This design was run with modified .lib files in place of the original ASAP7 PDK's. Gate delays, capacitances and power were changed (see the excerpt below), so these are not the results of the original ASAP7. The PDK's .lef, .gds and wire RC files are unchanged.

--- src/rtl/onehot_strobe_3to8.sv ---
// One-hot strobe generator: a 3-bit code selects one of eight output lines,
// which is driven for (len+1) cycles, followed by a fixed idle gap.
// Every output is decoded from registered state, so nothing combinational
// leaks from the request inputs to the outputs.
module onehot_strobe_3to8 #(
  parameter int LEN_W = 4,
  parameter int GAP   = 1
) (
  input  logic             clk,
  input  logic             rst,
  input  logic [2:0]       in_code,
  input  logic [LEN_W-1:0] in_len,
  input  logic             in_valid,
  output logic             in_ready,
  output logic [7:0]       out,
  output logic             out_valid,
  output logic             done,
  output logic [7:0]       acc_cnt
);

  typedef enum logic [1:0] {
    ST_IDLE  = 2'd0,
    ST_DRIVE = 2'd1,
    ST_GAP   = 2'd2
  } state_t;

  // Gap counter is loaded with GAP-1 and counts down to zero; guarded so
  // GAP=0 does not produce a negative load value.
  localparam logic [3:0] GAP_LOAD = (GAP > 0) ? 4'(GAP - 1) : 4'd0;

  state_t             state_reg, state_next;
  logic [2:0]         code_reg,  code_next;
  logic [LEN_W-1:0]   cnt_reg,   cnt_next;
  logic [3:0]         gap_reg,   gap_next;
  logic [7:0]         acc_reg,   acc_next;

  // Next-state logic: accept only in IDLE, count down DRIVE, then the gap.
  always_comb begin
    state_next = state_reg;
    code_next  = code_reg;
    cnt_next   = cnt_reg;
    gap_next   = gap_reg;
    acc_next   = acc_reg;
    case (state_reg)
      ST_IDLE: begin
        if (in_valid) begin
          state_next = ST_DRIVE;
          code_next  = in_code;
          cnt_next   = in_len;
          acc_next   = acc_reg + 8'd1;
        end
      end
      ST_DRIVE: begin
        if (cnt_reg == '0) begin
          if (GAP > 0) begin
            state_next = ST_GAP;
            gap_next   = GAP_LOAD;
          end else begin
            state_next = ST_IDLE;
          end
        end else begin
          cnt_next = cnt_reg - LEN_W'(1);
        end
      end
      ST_GAP: begin
        if (gap_reg == 4'd0) begin
          state_next = ST_IDLE;
        end else begin
          gap_next = gap_reg - 4'd1;
        end
      end
      default: state_next = ST_IDLE;
    endcase
  end

  // State register; reset wins over any simultaneous request.
  always_ff @(posedge clk) begin
    if (rst) begin
      state_reg <= ST_IDLE;
      code_reg  <= 3'd0;
      cnt_reg   <= '0;
      gap_reg   <= 4'd0;
      acc_reg   <= 8'd0;
    end else begin
      state_reg <= state_next;
      code_reg  <= code_next;
      cnt_reg   <= cnt_next;
      gap_reg   <= gap_next;
      acc_reg   <= acc_next;
    end
  end

  assign in_ready  = (state_reg == ST_IDLE);
  assign out_valid = (state_reg == ST_DRIVE);
  assign done      = out_valid && (cnt_reg == '0);
  assign acc_cnt   = acc_reg;

  // One comparator per line: only the selected line can be high, and only
  // while driving, so the output is zero or one-hot by construction.
  generate
    for (genvar gi = 0; gi < 8; gi++) begin : g_line
      assign out[gi] = out_valid && (code_reg == 3'(gi));
    end
  endgenerate

endmodule

--- config.mk ---
export PLATFORM = asap7
export DESIGN_NAME = onehot_strobe_3to8
export DESIGN_NICKNAME = d
export VERILOG_FILES = /design/src/rtl/onehot_strobe_3to8.sv
export SDC_FILE = /design/constraint.sdc
export NUM_CORES = 1
export LEC_CHECK = 0
export BC_NLDM_LIB_FILES = /design/modified/asap7sc7p5t_AO_RVT_FF_nldm_211120.lib /design/modified/asap7sc7p5t_INVBUF_RVT_FF_nldm_220122.lib /design/modified/asap7sc7p5t_OA_RVT_FF_nldm_211120.lib /design/modified/asap7sc7p5t_SIMPLE_RVT_FF_nldm_211120.lib /design/modified/asap7sc7p5t_SEQ_RVT_FF_nldm_220123.lib
export BUFFER_PORTS_ARGS = -buffer_cell BUFx2_ASAP7_75t_R
export CORE_MARGIN = 3
export CORE_UTILIZATION = 50
export CORNER = BC
export CTS_BUF_LIST = BUFx8_ASAP7_75t_R BUFx16f_ASAP7_75t_R
export DETAILED_ROUTE_END_ITERATION = 10
export PLACE_DENSITY_LB_ADDON = 0.15
export SETUP_SLACK_MARGIN = 30.0
export SYNTH_ARGS = -nofsm -noshare
export SYNTH_HDL_FRONTEND = slang
export SYNTH_SLANG_ARGS = --single-unit
--- constraint.sdc ---
# times in ps, capacitances in fF
create_clock -name clk -period 279 [get_ports clk]
set_input_delay 13.95 -clock clk [delete_from_list [all_inputs] [get_ports clk]]
set_output_delay 13.95 -clock clk [all_outputs]
set_load 3 [all_outputs]
--- asap7_excerpts/config.mk ---
# Some lines of asap7/config.mk
# A value set with ?= is a default, which the design's own settings replace.
export DONT_USE_CELLS          = *x1p*_ASAP7* *xp*_ASAP7*
export DONT_USE_CELLS          += SDF* ICG*
export PLACE_DENSITY ?= 0.60
export MIN_ROUTING_LAYER       ?= M2
export MIN_CLK_ROUTING_LAYER   ?= M4
export MAX_ROUTING_LAYER       ?= M7
--- asap7_excerpts/tech.lef ---
# Some lines of asap7/lef/asap7_tech_1x_201209.lef
LAYER M2
  TYPE ROUTING ;
  DIRECTION HORIZONTAL ;
  WIDTH 0.018 ;
  PITCH 0.045 0.036 ;
END M2
LAYER M3
  TYPE ROUTING ;
  DIRECTION VERTICAL ;
  PITCH 0.036 ;
  WIDTH 0.018 ;
END M3
LAYER M4
  TYPE ROUTING ;
  DIRECTION HORIZONTAL ;
  PITCH 0.048 ;
  WIDTH 0.024 ;
END M4
LAYER M5
  TYPE ROUTING ;
  DIRECTION VERTICAL ;
  PITCH 0.048 ;
  WIDTH 0.024 ;
END M5
LAYER M6
  TYPE ROUTING ;
  DIRECTION HORIZONTAL ;
  PITCH 0.064 ;
  WIDTH 0.032 ;
END M6
LAYER M7
  TYPE ROUTING ;
  DIRECTION VERTICAL ;
  PITCH 0.064 ;
  WIDTH 0.032 ;
  TYPE ROUTING ;
  DIRECTION VERTICAL ;
END M7
# Some lines of asap7/lef/asap7sc7p5t_28_R_1x_220121a.lef
SITE asap7sc7p5t
  CLASS CORE ;
  SIZE 0.054 BY 0.270 ;
END asap7sc7p5t
--- asap7_excerpts/setRC.tcl ---
# Some lines of asap7/setRC.tcl
# Resistance in kohm and capacitance in fF, per um of wire. Final timing uses extracted values instead.
set_layer_rc -layer M2 -resistance 4.62311E-02 -capacitance 1.84542E-01
set_layer_rc -layer M3 -resistance 3.63251E-02 -capacitance 1.53955E-01
set_layer_rc -layer M4 -resistance 2.03083E-02 -capacitance 1.89434E-01
set_layer_rc -layer M5 -resistance 1.93005E-02 -capacitance 1.71593E-01
set_layer_rc -layer M6 -resistance 1.18619E-02 -capacitance 1.76146E-01
set_layer_rc -layer M7 -resistance 1.25311E-02 -capacitance 1.47030E-01
set_wire_rc -signal -resistance 3.23151E-02 -capacitance 1.73323E-01
set_wire_rc -clock -resistance 5.13971E-02 -capacitance 1.44549E-01
--- asap7_excerpts/modified/cells.lib ---
/* modified .lib (not the original values) */
/* An excerpt, not the whole library; the values are the modified ones that the flow read. It holds,
   for a selection of cell families, the type with the most instances after synthesis (run 1). It
   also covers part of the worst setup path after synthesis (run 1). Delay tables are given for some
   arcs of that path, cut to the rows and columns near its slews and loads. Further tables are
   examples, with their first few index points only. Units and nominal conditions, the same in each
   file, are given once. Other cells, attributes and tables are omitted. */
/* /design/modified/asap7sc7p5t_AO_RVT_FF_nldm_211120.lib (modified) */
library (asap7sc7p5t_AO_RVT_FF_nldm_211120) {
  delay_model : table_lookup;
  capacitive_load_unit (1,ff);
  leakage_power_unit : "1pW";
  time_unit : "1ps";
  voltage_unit : "1V";
  input_threshold_pct_fall : 50;
  input_threshold_pct_rise : 50;
  nom_voltage : 0.77;
  output_threshold_pct_fall : 50;
  output_threshold_pct_rise : 50;
  slew_lower_threshold_pct_fall : 10;
  slew_lower_threshold_pct_rise : 10;
  slew_upper_threshold_pct_fall : 90;
  slew_upper_threshold_pct_rise : 90;
  lu_table_template (delay_template_7x7_x1) {
    variable_1 : input_net_transition;
    variable_2 : total_output_net_capacitance;
  }
  cell (AO21x1_ASAP7_75t_R) {
    area : 0.08748;
    leakage_power () {
      value : 117.282;
    }
    pin (Y) {
      direction : output;
      function : "(A1 * A2) + (B)";
      timing () {
        related_pin : "A1";
        timing_sense : positive_unate;
        timing_type : combinational;
        cell_rise (delay_template_7x7_x1) {
          index_1 ("5, 10");
          index_2 ("0.72, 1.44");
          values ( \
            "7.87552, 9.32838", \
            "8.43629, 9.89152" \
          );
        }
      }
    }
    pin (A1) {
      direction : input;
      capacitance : 0.483606;
    }
    pin (A2) {
      direction : input;
      capacitance : 0.494655;
    }
    pin (B) {
      direction : input;
      capacitance : 0.494881;
    }
  }
}
/* /design/modified/asap7sc7p5t_INVBUF_RVT_FF_nldm_220122.lib (modified) */
library (asap7sc7p5t_INVBUF_RVT_FF_nldm_211120) {
  lu_table_template (delay_template_7x7_x1) {
    variable_1 : input_net_transition;
    variable_2 : total_output_net_capacitance;
  }
  cell (BUFx2_ASAP7_75t_R) {
    area : 0.0729;
    leakage_power () {
      value : 93.0671;
    }
    pin (Y) {
      direction : output;
      function : "A";
      timing () {
        related_pin : "A";
        timing_sense : positive_unate;
        timing_type : combinational;
        cell_rise (delay_template_7x7_x1) {
          index_1 ("5, 10");
          index_2 ("1.44, 2.88");
          values ( \
            "8.85477, 10.4506", \
            "9.91875, 11.5105" \
          );
        }
      }
    }
    pin (A) {
      direction : input;
      capacitance : 0.438552;
    }
  }
  cell (INVx1_ASAP7_75t_R) {
    area : 0.04374;
    leakage_power () {
      value : 26.7453;
    }
    pin (Y) {
      direction : output;
      function : "!A";
      timing () {
        related_pin : "A";
        timing_sense : negative_unate;
        timing_type : combinational;
        cell_rise (delay_template_7x7_x1) {
          index_1 ("5, 10, 20");
          index_2 ("0.72, 1.44");
          values ( \
            "2.93439, 4.05016", \
            "3.76945, 5.00027", \
            "4.95121, 6.58612" \
          );
        }
      }
    }
    pin (A) {
      direction : input;
      capacitance : 0.670042;
    }
  }
}
/* /design/modified/asap7sc7p5t_OA_RVT_FF_nldm_211120.lib (modified) */
library (asap7sc7p5t_OA_RVT_FF_nldm_211120) {
  lu_table_template (delay_template_7x7_x1) {
    variable_1 : input_net_transition;
    variable_2 : total_output_net_capacitance;
  }
  cell (OA211x2_ASAP7_75t_R) {
    area : 0.11664;
    leakage_power () {
      value : 143.93;
    }
    pin (Y) {
      direction : output;
      function : "(A1 * B * C) + (A2 * B * C)";
      timing () {
        related_pin : "A1";
        timing_sense : positive_unate;
        timing_type : combinational;
        cell_rise (delay_template_7x7_x1) {
          index_1 ("5, 10");
          index_2 ("1.44, 2.88, 5.76");
          values ( \
            "12.3898, 14.2358, 17.2849", \
            "13.2984, 15.0832, 18.1469" \
          );
        }
      }
    }
    pin (A1) {
      direction : input;
      capacitance : 0.454579;
    }
    pin (A2) {
      direction : input;
      capacitance : 0.479152;
    }
    pin (B) {
      direction : input;
      capacitance : 0.367094;
    }
    pin (C) {
      direction : input;
      capacitance : 0.375699;
    }
  }
}
/* /design/modified/asap7sc7p5t_SIMPLE_RVT_FF_nldm_211120.lib (modified) */
library (asap7sc7p5t_SIMPLE_RVT_FF_nldm_250407) {
  lu_table_template (delay_template_7x7) {
    variable_1 : input_net_transition;
    variable_2 : total_output_net_capacitance;
  }
  power_lut_template (power_template_7x7) {
    variable_1 : input_transition_time;
    variable_2 : total_output_net_capacitance;
  }
  cell (AND2x4_ASAP7_75t_R) {
    area : 0.1458;
    pin (Y) {
      direction : output;
      function : "(A * B)";
      timing () {
        related_pin : "B";
        timing_sense : positive_unate;
        timing_type : combinational;
        cell_rise (delay_template_7x7) {
          index_1 ("5, 10, 20");
          index_2 ("2.88, 5.76");
          values ( \
            "8.42952, 9.92712", \
            "9.30378, 10.799", \
            "10.8507, 12.3548" \
          );
        }
      }
    }
    pin (A) {
      direction : input;
      capacitance : 0.8575;
    }
    pin (B) {
      direction : input;
      capacitance : 0.826348;
    }
  }
  cell (AND3x1_ASAP7_75t_R) {
    area : 0.08748;
    cell_leakage_power : 66.4168;
    leakage_power () {
      value : 66.4168;
    }
    pin (Y) {
      direction : output;
      function : "(A * B * C)";
      internal_power () {
        related_pin : "C";
        rise_power (power_template_7x7) {
          index_1 ("5, 10, 20");
          index_2 ("0.72, 1.44");
          values ( \
            "0.31867, 0.327324", \
            "0.309273, 0.317834", \
            "0.300555, 0.306156" \
          );
        }
      }
    }
    pin (A) {
      direction : input;
      capacitance : 0.496525;
    }
    pin (B) {
      direction : input;
      capacitance : 0.46546;
    }
    pin (C) {
      direction : input;
      capacitance : 0.490517;
    }
  }
  cell (NAND2x1_ASAP7_75t_R) {
    area : 0.08748;
    cell_leakage_power : 100.771;
    leakage_power () {
      value : 100.771;
    }
    pin (Y) {
      direction : output;
      function : "(!A) + (!B)";
      timing () {
        related_pin : "A";
        timing_sense : negative_unate;
        timing_type : combinational;
        cell_rise (delay_template_7x7) {
          index_1 ("5, 10, 20");
          index_2 ("0.72, 1.44");
          values ( \
            "6.1264, 7.70819", \
            "7.42124, 9.01248", \
            "9.7125, 11.6058" \
          );
        }
      }
      internal_power () {
        related_pin : "B";
        rise_power (power_template_7x7) {
          index_1 ("5, 10");
          index_2 ("0.72, 1.44");
          values ( \
            "0.248632, 0.271836", \
            "0.226767, 0.246899" \
          );
        }
      }
    }
    pin (A) {
      direction : input;
      capacitance : 0.852394;
    }
    pin (B) {
      direction : input;
      capacitance : 0.853634;
    }
  }
  cell (NOR2x1_ASAP7_75t_R) {
    area : 0.08748;
    cell_leakage_power : 70.6443;
    leakage_power () {
      value : 70.6443;
    }
    pin (Y) {
      direction : output;
      function : "(!A * !B)";
      timing () {
        related_pin : "A";
        timing_sense : negative_unate;
        timing_type : combinational;
        cell_rise (delay_template_7x7) {
          index_1 ("5, 10");
          index_2 ("0.72, 1.44");
          values ( \
            "4.25595, 5.44087", \
            "5.02041, 6.24315" \
          );
        }
      }
    }
    pin (A) {
      direction : input;
      capacitance : 1.07855;
    }
    pin (B) {
      direction : input;
      capacitance : 1.09315;
    }
  }
  cell (OR4x1_ASAP7_75t_R) {
    area : 0.10206;
    cell_leakage_power : 59.4124;
    leakage_power () {
      value : 59.4124;
    }
    pin (Y) {
      direction : output;
      function : "(A) + (B) + (C) + (D)";
    }
    pin (A) {
      direction : input;
      capacitance : 0.558391;
    }
    pin (B) {
      direction : input;
      capacitance : 0.521598;
    }
    pin (C) {
      direction : input;
      capacitance : 0.520484;
    }
    pin (D) {
      direction : input;
      capacitance : 0.535877;
    }
  }
  cell (OR5x1_ASAP7_75t_R) {
    area : 0.11664;
    pin (Y) {
      direction : output;
      function : "(A) + (B) + (C) + (D) + (E)";
      timing () {
        related_pin : "E";
        timing_sense : positive_unate;
        timing_type : combinational;
        cell_fall (delay_template_7x7) {
          index_1 ("10, 20, 40");
          index_2 ("1.44, 2.88, 5.76");
          values ( \
            "33.7355, 38.6399, 46.7097", \
            "35.1196, 40.0171, 48.0748", \
            "37.3925, 42.295, 50.3828" \
          );
        }
      }
    }
    pin (A) {
      direction : input;
      capacitance : 0.482239;
    }
    pin (B) {
      direction : input;
      capacitance : 0.444106;
    }
    pin (C) {
      direction : input;
      capacitance : 0.442403;
    }
    pin (D) {
      direction : input;
      capacitance : 0.442748;
    }
    pin (E) {
      direction : input;
      capacitance : 0.477402;
    }
  }
  cell (XNOR2x1_ASAP7_75t_R) {
    area : 0.17496;
    cell_leakage_power : 227.098;
    leakage_power () {
      value : 227.098;
    }
    pin (Y) {
      direction : output;
      function : "(A * B) + (!A * !B)";
      timing () {
        related_pin : "B";
        timing_sense : non_unate;
        timing_type : combinational;
        cell_rise (delay_template_7x7) {
          index_1 ("10, 20, 40");
          index_2 ("0.72, 1.44, 2.88");
          values ( \
            "4.87059, 5.95056, 8.06002", \
            "5.87031, 7.13098, 9.39792", \
            "7.36238, 8.87247, 11.5146" \
          );
        }
      }
    }
    pin (A) {
      direction : input;
      capacitance : 1.76528;
    }
    pin (B) {
      direction : input;
      capacitance : 1.7842;
    }
  }
}
/* /design/modified/asap7sc7p5t_SEQ_RVT_FF_nldm_220123.lib (modified) */
library (asap7sc7p5t_SEQ_RVT_FF_nldm_220123) {
  lu_table_template (delay_template_7x7) {
    variable_1 : input_net_transition;
    variable_2 : total_output_net_capacitance;
  }
  power_lut_template (passive_power_template_7x1) {
    variable_1 : input_transition_time;
  }
  cell (DFFHQNx1_ASAP7_75t_R) {
    area : 0.2916;
    leakage_power () {
      value : 203.442;
    }
    pin (QN) {
      direction : output;
      function : "IQN";
      timing () {
        related_pin : "CLK";
        timing_sense : non_unate;
        timing_type : rising_edge;
        cell_fall (delay_template_7x7) {
          index_1 ("5, 10");
          index_2 ("1.44, 2.88, 5.76");
          values ( \
            "28.9891, 33.6681, 40.8447", \
            "30.2269, 34.907, 42.0827" \
          );
        }
      }
    }
    pin (CLK) {
      direction : input;
      capacitance : 0.595091;
      internal_power () {
        when : "(!D * !QN)";
        fall_power (passive_power_template_7x1) {
          index_1 ("5, 10");
          values ( \
            "0.846728, 0.839893" \
          );
        }
      }
    }
    pin (D) {
      direction : input;
      capacitance : 0.708339;
    }
    ff (IQN,IQNN) {
      clocked_on : "CLK";
      next_state : "!D";
    }
  }
}
Results with the modified .lib:
Cells and area after synthesis (run 1), for the excerpt's cell types --
Cells by type:
- DFFHQNx1 | number 21, total area 6.124 um^2
- INVx1 | number 21, total area 0.919 um^2
- NAND2x1 | number 14, total area 1.225 um^2
- AND3x1 | number 11, total area 0.962 um^2
- BUFx2 | number 11, total area 0.802 um^2
- NOR2x1 | number 7, total area 0.612 um^2
- AO21x1 | number 6, total area 0.525 um^2
- OR4x1 | number 4, total area 0.408 um^2
- OA211x2 | number 3, total area 0.350 um^2
- XNOR2x1 | number 1, total area 0.175 um^2
- AND2x4 | number 1, total area 0.146 um^2
- OR5x1 | number 1, total area 0.117 um^2
- types not in the excerpt (16) | number 36, total area 4.068 um^2
- total | number 137, total area 16.432 um^2

Slew, load and delay along the worst setup path after synthesis (run 1) --
Ideal clock, no wire load.
Launch: kind reg-to-reg, clock arrival at the launching flip-flop 0.0 ps
Arcs:
- DFFHQNx1 | timing arc CLK->QN, edge in and out rise->fall, slew at the input 0.0 ps, load 2.31 fF, arc delay 30.6 ps, output arrival 30.6 ps
- OR5x1 | timing arc E->Y, edge in and out fall->fall, slew at the input 17.7 ps, load 1.57 fF, arc delay 35.2 ps, output arrival 65.8 ps
- OR4x1 | timing arc D->Y, edge in and out fall->fall, slew at the input 15.2 ps, load 2.27 fF, arc delay 31.0 ps, output arrival 96.8 ps
- XNOR2x1 | timing arc B->Y, edge in and out fall->rise, slew at the input 16.8 ps, load 0.82 fF, arc delay 5.7 ps, output arrival 102.5 ps
- AND2x4 | timing arc B->Y, edge in and out rise->rise, slew at the input 7.6 ps, load 0.71 fF, arc delay 7.7 ps, output arrival 110.3 ps
At the end point: arrival time 110.3 ps, data required time 267.1 ps, path slack 156.8 ps

Results with the modified .lib:
==> results.cfg, run 1 <==
[route]
drc = 0
wl_m4_um = 63
vias_per_cell = 6.12
wl_per_cell_um = 1.73
wl_m3_um = 132
drt-m2-wl_um = 121
drt-initial-drc-count = 40
topRoutingLayerUsed = M5
ant_nets = 0
dr.pass1.iters = 4
vias = 1218
drt_wl_total_um = 344

[critical_path]
endpoint = out[7]
start_kind = flip-flop
critical_path_class = reg -> out
end_kind = output pin
cp.arrival_ps = 134
r2r_start = state_reg[1]
cp-startpoint = state_reg[0]
max_stage_delay_ps = 39
slowest_stage = DFFHQNx1
crit_top_cell = INVx1
regToRegSetupSlack_ps = 135
required_ps = 265
path_delay_family = simple AND/OR/NAND/NOR gates
reg2reg_depth = 4
reg2reg_to = acc_cnt[3]
critPathBufInv = 3
path_max_fanout = 7
cp_cell_sequence = INVx1, NAND2x1, OR4x1, INVx1, BUFx2
cp.depth = 5

[sta]
hold_viol = 0
finalSetupTns_ps = 0
fin_skew_ps = 1.27
worstMarginPinSlew_ps = 71.8
period_needed_ps = 148
grt_setup_unrepaired = no
setup_viol = 0
report.final.slew_viol_count = 0
fin_crit_sh = 0.532
fmax_ghz = 6.74
slew_headroom = 0.775

[yosys]
synth_seq_area_share = 0.373
netlist_instances = 137
syn_nets = 147
synth_compound_area_frac = 0.143
yosysWarnings = 1
synth_comb_area_leader = simple AND/OR/NAND/NOR gates
synth_top_cell_by_area = DFFHQNx1
synthDistinctLibCells = 28
synth_xor_area_frac = 0.0204
synth.top_cell.area_share = 0.373
yosys-top-cells-area = DFFHQNx1, NAND2x1, AND3x1
async_reset_ff_frac = 0
synth_fa_ha_area_frac = 0
syn_area_per_cell_um2 = 0.120
synthSimpleGateAreaFrac = 0.356
yosys-top-cells-count = DFFHQNx1, INVx1, NAND2x1, AND3x1, BUFx2
syn_area_um2 = 16.4
yosys_most_used_dff = DFFHQNx1
ys_seq_elements = 21

[cells_and_area]
nFillCells = 186
antenna_cells = 0
postLayoutCellArea_um2 = 19.5
multi_input_area_um2 = 8.53
regArea_um2 = 6.12
fin_cells = 199
synthToLayoutAreaGrowth_pct = 18.5
largest_register_ffs = 8
drive_gt1_frac = 0.296
fin_util = 0.636
nets = 170

[grt]
grt_first_pass_wirelength_um = 547
overflow = 0
grt_max_degree = 18
grt_usage = 0.0305
grt_pass1_vias = 1160

[clocking]
path_clk_slew_ps = 9
cts_tree = done
insertion_delay_ps = 24
h-tree-depth = 1
clock_path_buffers = 2
numCtsBuffers = 3
clock-sinks = 21
ctsRootBufferMaster = BUFx8

[floorplanning]
die_w_um = 11.7
rows = 20
die_y_um = 11.7
pin_count = 29
core_area_um2 = 30.6
dieArea_um2 = 138
start_util = 0.537

[place]
place_area_um2 = 18.8
place.port_buffers = 28
hpwl_um = 270
dp_cells = 194
place_congestion = 0.517

[worst_hold_path]
holdCritPathClass = in -> reg
hold_path.startpoint = in_code[1]

[flow_run]
drv_cap = 0

[power]
p_leak_nw = 13.9
power_density_nw_per_um2 = 14600
peakVddDrop_mv = 7.44

[run_status]
status = finished clean
==> final cells by class <==
cell class	instances	area share
clock buffers	3	0.0269
well taps	40	0.0599
clock inverters	1	0.00225
inverters	22	0.0501
multi-input cells	83	0.438
flip-flops and latches	21	0.314
repair buffers	29	0.109
==> cells in the final DEF (no fill, tap or decap), drive strengths merged <==
cell type / count
OA21: 2
INV: 23
OR2: 2
AO221: 1
OA211: 3
DFFHQN: 21
OR5: 1
AO32: 3
AND5: 2
NOR2: 7
AND2: 5
AO21: 6
OR4: 4
OR3: 4
AOI21: 1
OA31: 1
BUF: 32
AOI221: 1
NAND3: 2
NAND2: 14
XNOR2: 2
AND4: 9
OAI21: 2
AND3: 11
==> worst register-to-register path, stage delays in order (launching register included) <==
cell	delay, ps
DFFHQNx1	45
NAND3x1	31
OR4x1	40
XNOR2x2	13
AND2x2	8
==> worst min-delay path by stage <==
stage / slack [ps] / depth (start not counted) / to
2_1_floorplan: 22 / 2 / state_reg[1]
5_1_grt: 2 / 2 / code_reg[1]
3_5_place_dp: 24 / 2 / state_reg[1]
6_report: 2 / 2 / code_reg[1]
3_3_place_gp: 24 / 2 / state_reg[1]
4_1_cts: 2 / 2 / code_reg[1]
==> through the flow <==
step	power [mW]	setup WS, ps	hold slack (ps)
after CTS	0.286	131	2.33
after global placement	0.214	137	23.8
final	0.285	131	1.89
after global routing	0.293	126	1.55
after detailed placement	0.215	134	23.9
after floorplan	0.207	157	22.1
==> layer usage <==
metal	GRT usage	vias to the layer above
M1	-	506
M2	0.0573	624
M3	0.0476	73
M4	0.0311	15
M5	0.0170	0
M6	0	0
M7	0	-
==> timing repair <==
| action | 4_1_cts | 5_1_grt |
|---|---|---|
| endpoints found under the hold margin | 1 | 0 |
| resized for setup | 0 | 0 |
| hold buffers | 1 | 0 |
| setup buffers | 0 | 0 |
==> logic make-up (layout without fill, tap and decap cells) <==
logic type | count (synthesis) | after routing
buffers and inverters | 33 | 55
DFF | 21 | 21
and+or+nand+nor | 61 | 61
AOI/OAI and AO/OA | 20 | 20
xor gates and xnor gates | 2 | 2
==> power breakdown <==
part / internal (mW) / leakage, nW / switching, mW
combinational: 0.0251 / 8.80 / 0.0305
clock: 0.0338 / 0.502 / 0.0389
sequential: 0.145 / 4.63 / 0.0110
Note: power is estimated with default switching activity, not from simulation.
==> run 2, diff against run 1 <==
Clock period 279 ps to 150 ps, I/O delays scaled along.
Results with the modified .lib:
==> results.cfg, run 2 (synthesized netlist as in run 1, its figures left out) <==
[critical_path]
start_kind = flip-flop
r2r_start = acc_cnt[4]
cp.arrival_ps = 110
reg2reg_to = acc_cnt[7]
end_kind = output pin
critical_path_class = reg -> out
path_max_fanout = 8
required_ps = 143
reg2reg_depth = 4
regToRegSetupSlack_ps = 33

[route]
vias_per_cell = 5.88
drc = 0
drt-initial-drc-count = 15
vias = 1275
drt_wl_total_um = 357
dr.pass1.iters = 2
wl_per_cell_um = 1.65
ant_nets = 0

[place]
hpwl_um = 274
place_congestion = 0.489
place.port_buffers = 28

[cells_and_area]
regArea_um2 = 6.14
nFillCells = 169
final_common_cell = BUFx2
synthToLayoutAreaGrowth_pct = 30.7
fin_util = 0.701
nets = 188
layout_common_cells = BUFx2, INVx1, DFFHQNx1, BUFx3, NAND2x1
multi_input_area_um2 = 8.78
antenna_cells = 0
drive_gt1_frac = 0.395
largest_register_ffs = 8

[sta]
fin_crit_sh = 0.782
fmax_ghz = 8.53
period_needed_ps = 117
fin_skew_ps = 1.04
report.final.slew_viol_count = 0
finalSetupTns_ps = 0
grt_setup_unrepaired = yes
setup_viol = 0
hold_viol = 0
worstMarginPinSlew_ps = 42.3
slew_headroom = 0.868

[worst_hold_path]
whs_path_depth = 3
holdPathEnd = state_reg[1]
hold_path.startpoint = rst
holdCritPathClass = in -> reg

[power]
power_density_nw_per_um2 = 25700
p_leak_nw = 16.7
share_clk_of_total_power = 0.244
swShare = 0.283
power_frac_seq = 0.518
p_sw_mw = 0.156
peakVddDrop_mv = 18.1
p_int_mw = 0.396
combPwrFrac = 0.238

[flow_run]
drv_cap = 0

[grt]
grt_max_degree = 18
overflow = 0
grt_first_pass_wirelength_um = 566
grt_usage = 0.0315
grt_pass1_vias = 1268

[clocking]
h-tree-depth = 1
numCtsBuffers = 3
clock-sinks = 21
ctsRootBufferMaster = BUFx8
cts_tree = done
clock_path_buffers = 2
path_clk_slew_ps = 9
insertion_delay_ps = 23

[floorplanning]
rows = 20
die_w_um = 11.7
pin_count = 29
core_area_um2 = 30.6
dieArea_um2 = 138
die_y_um = 11.7
start_util = 0.537

[run_status]
status = finished clean
==> run 2: final cells by class <==
type,count,share of cell area
Multi-Input combinational cell,83,0.409
Sequential cell,21,0.286
Timing Repair Buffer,47,0.178
Tap cell,40,0.0543
Inverter,22,0.0468
Clock buffer,3,0.0244
Clock inverter,1,0.00204
==> run 2: worst max path at each step <==
stage	start	to	slack (ps)	cells past startpoint
finish	state_reg[1]	out[7]	33	5
detailed placement	acc_cnt[1]	acc_cnt[7]	26	4
global placement	acc_cnt[0]	acc_cnt[7]	28	4
global route	state_reg[1]	out[7]	28	5
floorplan	acc_cnt[4]	acc_cnt[7]	31	4
CTS	state_reg[0]	out[5]	31	7
==> run 2: per-stage QoR <==
stage               hold slack, ps  std cells  instance area (µm²)  power [mW]  worst slack [ps]
detailed placement            17.6        197                 19.1       0.403              25.8
floorplan                     15.7        137                 16.4       0.386              30.5
global placement              17.5        197                 19.1       0.401              27.9
CTS                          0.145        216                 21.1       0.549              31.0
global route                 0.417        217                 21.5       0.568              28.3
finish                       0.597        217                 21.5       0.552              32.7
==> run 2: worst max-delay path, cell delays in order (launching register included) <==
cell	delay [ps]
DFFHQNx1	32
BUFx6f	12
NAND2x2	7
OR4x1	22
INVx1	4
BUFx3	9
==> run 2: power by group through the flow <==
stage | combinational [mW] | sequential, mW | clock (mW)
floorplan | 0.0968 | 0.289 | 0
finish | 0.131 | 0.286 | 0.135
detailed placement | 0.109 | 0.294 | 0
global route | 0.139 | 0.287 | 0.143
global placement | 0.109 | 0.293 | 0
CTS | 0.126 | 0.286 | 0.137
==> run 2: routing by layer <==
| metal | global-route usage | part of all wire | routed length, µm | vias to the layer above |
|---|---|---|---|---|
| M1 | - | - | - | 542 |
| M2 | 0.0570 | 0.34 | 122 | 650 |
| M3 | 0.0588 | 0.45 | 162 | 59 |
| M4 | 0.0207 | 0.11 | 39 | 24 |
| M5 | 0.0188 | 0.092 | 33 | 0 |
| M6 | 0 | 0 | 0 | 0 |
| M7 | 0 | 0 | 0 | - |
==> run 2: what timing repair did <==
action,4_1_cts,5_1_grt
hold buffers,4,0
pin swaps,3,0
endpoints found under the setup margin,10,8
hold endpoints to repair,6,0
setup buffers,11,1
gates resized for setup,6,6
==> run 3, diff against run 2 <==
Clock period 150 ps to 120 ps, I/O delays scaled along.
Results with the modified .lib:
==> results.cfg, run 3 (synthesized netlist as in run 1, its figures left out) <==
[run_status]
status = finished clean

[cells_and_area]
nFillCells = 148
drive_gt1_frac = 0.488
synthToLayoutAreaGrowth_pct = 48.8
layout_common_cells = BUFx3, BUFx2, DFFHQNx1, INVx1, NAND2x1
postLayoutCellArea_um2 = 24.5
final_common_cell = BUFx3
nets = 214
largest_register_ffs = 8
antenna_cells = 0

[power]
power_density_nw_per_um2 = 30500
p_sw_mw = 0.215
peakVddDrop_mv = 24.1
share_clk_of_total_power = 0.239
swShare = 0.288
power_frac_seq = 0.472
p_int_mw = 0.531
p_leak_nw = 20.8
combPwrFrac = 0.290

[worst_hold_path]
hold_path.startpoint = in_len[1]
whs_path_depth = 3
holdCritPathClass = in -> reg
holdPathEnd = cnt_reg[1]

[floorplanning]
pin_count = 29
die_y_um = 11.7
rows = 20
die_w_um = 11.7
start_util = 0.537
dieArea_um2 = 138
core_area_um2 = 30.6

[grt]
overflow = 0
grt_first_pass_wirelength_um = 620
grt_max_degree = 18
grt_pass1_vias = 1315
grt_usage = 0.0346

[route]
dr.pass1.iters = 4
vias_per_cell = 6.05
vias = 1471
drt-m2-wl_um = 149
drc = 0
wl_m4_um = 39
drt_wl_total_um = 415
drt-initial-drc-count = 27
wl_m3_um = 211
wl_per_cell_um = 1.71
ant_nets = 0

[place]
place_area_um2 = 20.0
place.port_buffers = 28
place_congestion = 0.502
hpwl_um = 293

[critical_path]
crit_top_cell = BUFx3
cp_cell_sequence = BUFx3, INVx3, NAND2x2, BUFx3, NOR2x1, AND3x1, BUFx3
required_ps = 114
critical_path_class = reg -> out
reg2reg_depth = 4
start_kind = flip-flop
max_stage_delay_ps = 30
end_kind = output pin
reg2reg_to = acc_cnt[7]
regToRegSetupSlack_ps = 5
slowest_stage = DFFHQNx1
critPathBufInv = 4
r2r_start = acc_cnt[4]
path_max_fanout = 4
cp.arrival_ps = 110
path_delay_family = buffers and inverters

[clocking]
insertion_delay_ps = 24
cts_tree = done
ctsRootBufferMaster = BUFx8
path_clk_slew_ps = 10
numCtsBuffers = 3
clock-sinks = 21
h-tree-depth = 1
clock_path_buffers = 2

[sta]
fin_skew_ps = 1.64
report.final.slew_viol_count = 0
slew_headroom = 0.864
grt_setup_unrepaired = yes
setup_viol = 0
hold_viol = 0
worstMarginPinSlew_ps = 43.7
fmax_ghz = 8.59
finalSetupTns_ps = 0
period_needed_ps = 116
fin_crit_sh = 0.970

[flow_run]
drv_cap = 0
run 3: changes by cell type in the layout (fill, tap and decap cells not counted), moves of 2 or more:
cell and change:
INVx1 -2, BUFx3 +24, BUFx6f +5, BUFx2 -5
run 3: metrics by stage:
step / hold slack [ps] / power [mW] / util / setup slack, ps / std cells
detailed placement: 16.7 / 0.516 / 0.653 / 1.10 / 204
global placement: 16.0 / 0.514 / 0.653 / 3.74 / 204
finish: 0.489 / 0.746 / 0.799 / 3.62 / 243
floorplan: 14.2 / 0.492 / - / 0.502 / 137
CTS: 0.0202 / 0.720 / 0.747 / 5.54 / 231
global route: 0.386 / 0.764 / 0.799 / 2.11 / 243
run 3: area by class of cell:
type	count	area (µm²)	area share
tap	40	1.17	0.0477
inverter	22	1.02	0.0417
clock inverter	1	0.0729	0.00298
clock buffer	3	0.525	0.0215
sequential	21	6.12	0.250
timing repair buffer	73	6.66	0.273
multi-input combinational	83	8.88	0.363
run 3: power by group through the flow:
stage | Clock [mW] | Sequential (mW) | Combinational (mW)
2_1_floorplan | 0 | 0.361 | 0.130
3_3_place_gp | 0 | 0.361 | 0.153
3_5_place_dp | 0 | 0.362 | 0.154
4_1_cts | 0.180 | 0.353 | 0.187
5_1_grt | 0.186 | 0.353 | 0.226
6_report | 0.178 | 0.352 | 0.216
run 3: how the worst max path moves through the flow:
stage                            start         end  slack (ps)  cells after the start
after floorplan             acc_cnt[4]  acc_cnt[7]         0.5                      4
after global placement      acc_cnt[4]  acc_cnt[7]           4                      4
after detailed placement    acc_cnt[4]  acc_cnt[7]           1                      4
after CTS                 state_reg[0]      out[7]           6                      6
after global routing      state_reg[0]      out[1]           2                      7
final                     state_reg[0]      out[1]           4                      7
run 3: worst min-delay path, delay by kind of cell:
family,cells,cell delay [ps]
compound gates,2,19
buf+inv,1,7
run 3: metal layers:
metal	vias up	track usage	share of wire
M3	93	0.0731	0.51
M7	-	0	0
M2	769	0.0681	0.36
M4	18	0.0172	0.094
M6	0	0	0
M5	0	0.00851	0.036
M1	591	-	-
run 3: what timing repair did:
| item | 4_1_cts | 5_1_grt |
|---|---|---|
| pin swaps | 14 | 4 |
| gates resized for setup | 13 | 11 |
| endpoints found under the hold margin | 9 | 0 |
| endpoints found under the setup margin | 29 | 33 |
| setup buffers | 16 | 12 |
| hold buffers | 7 | 0 |
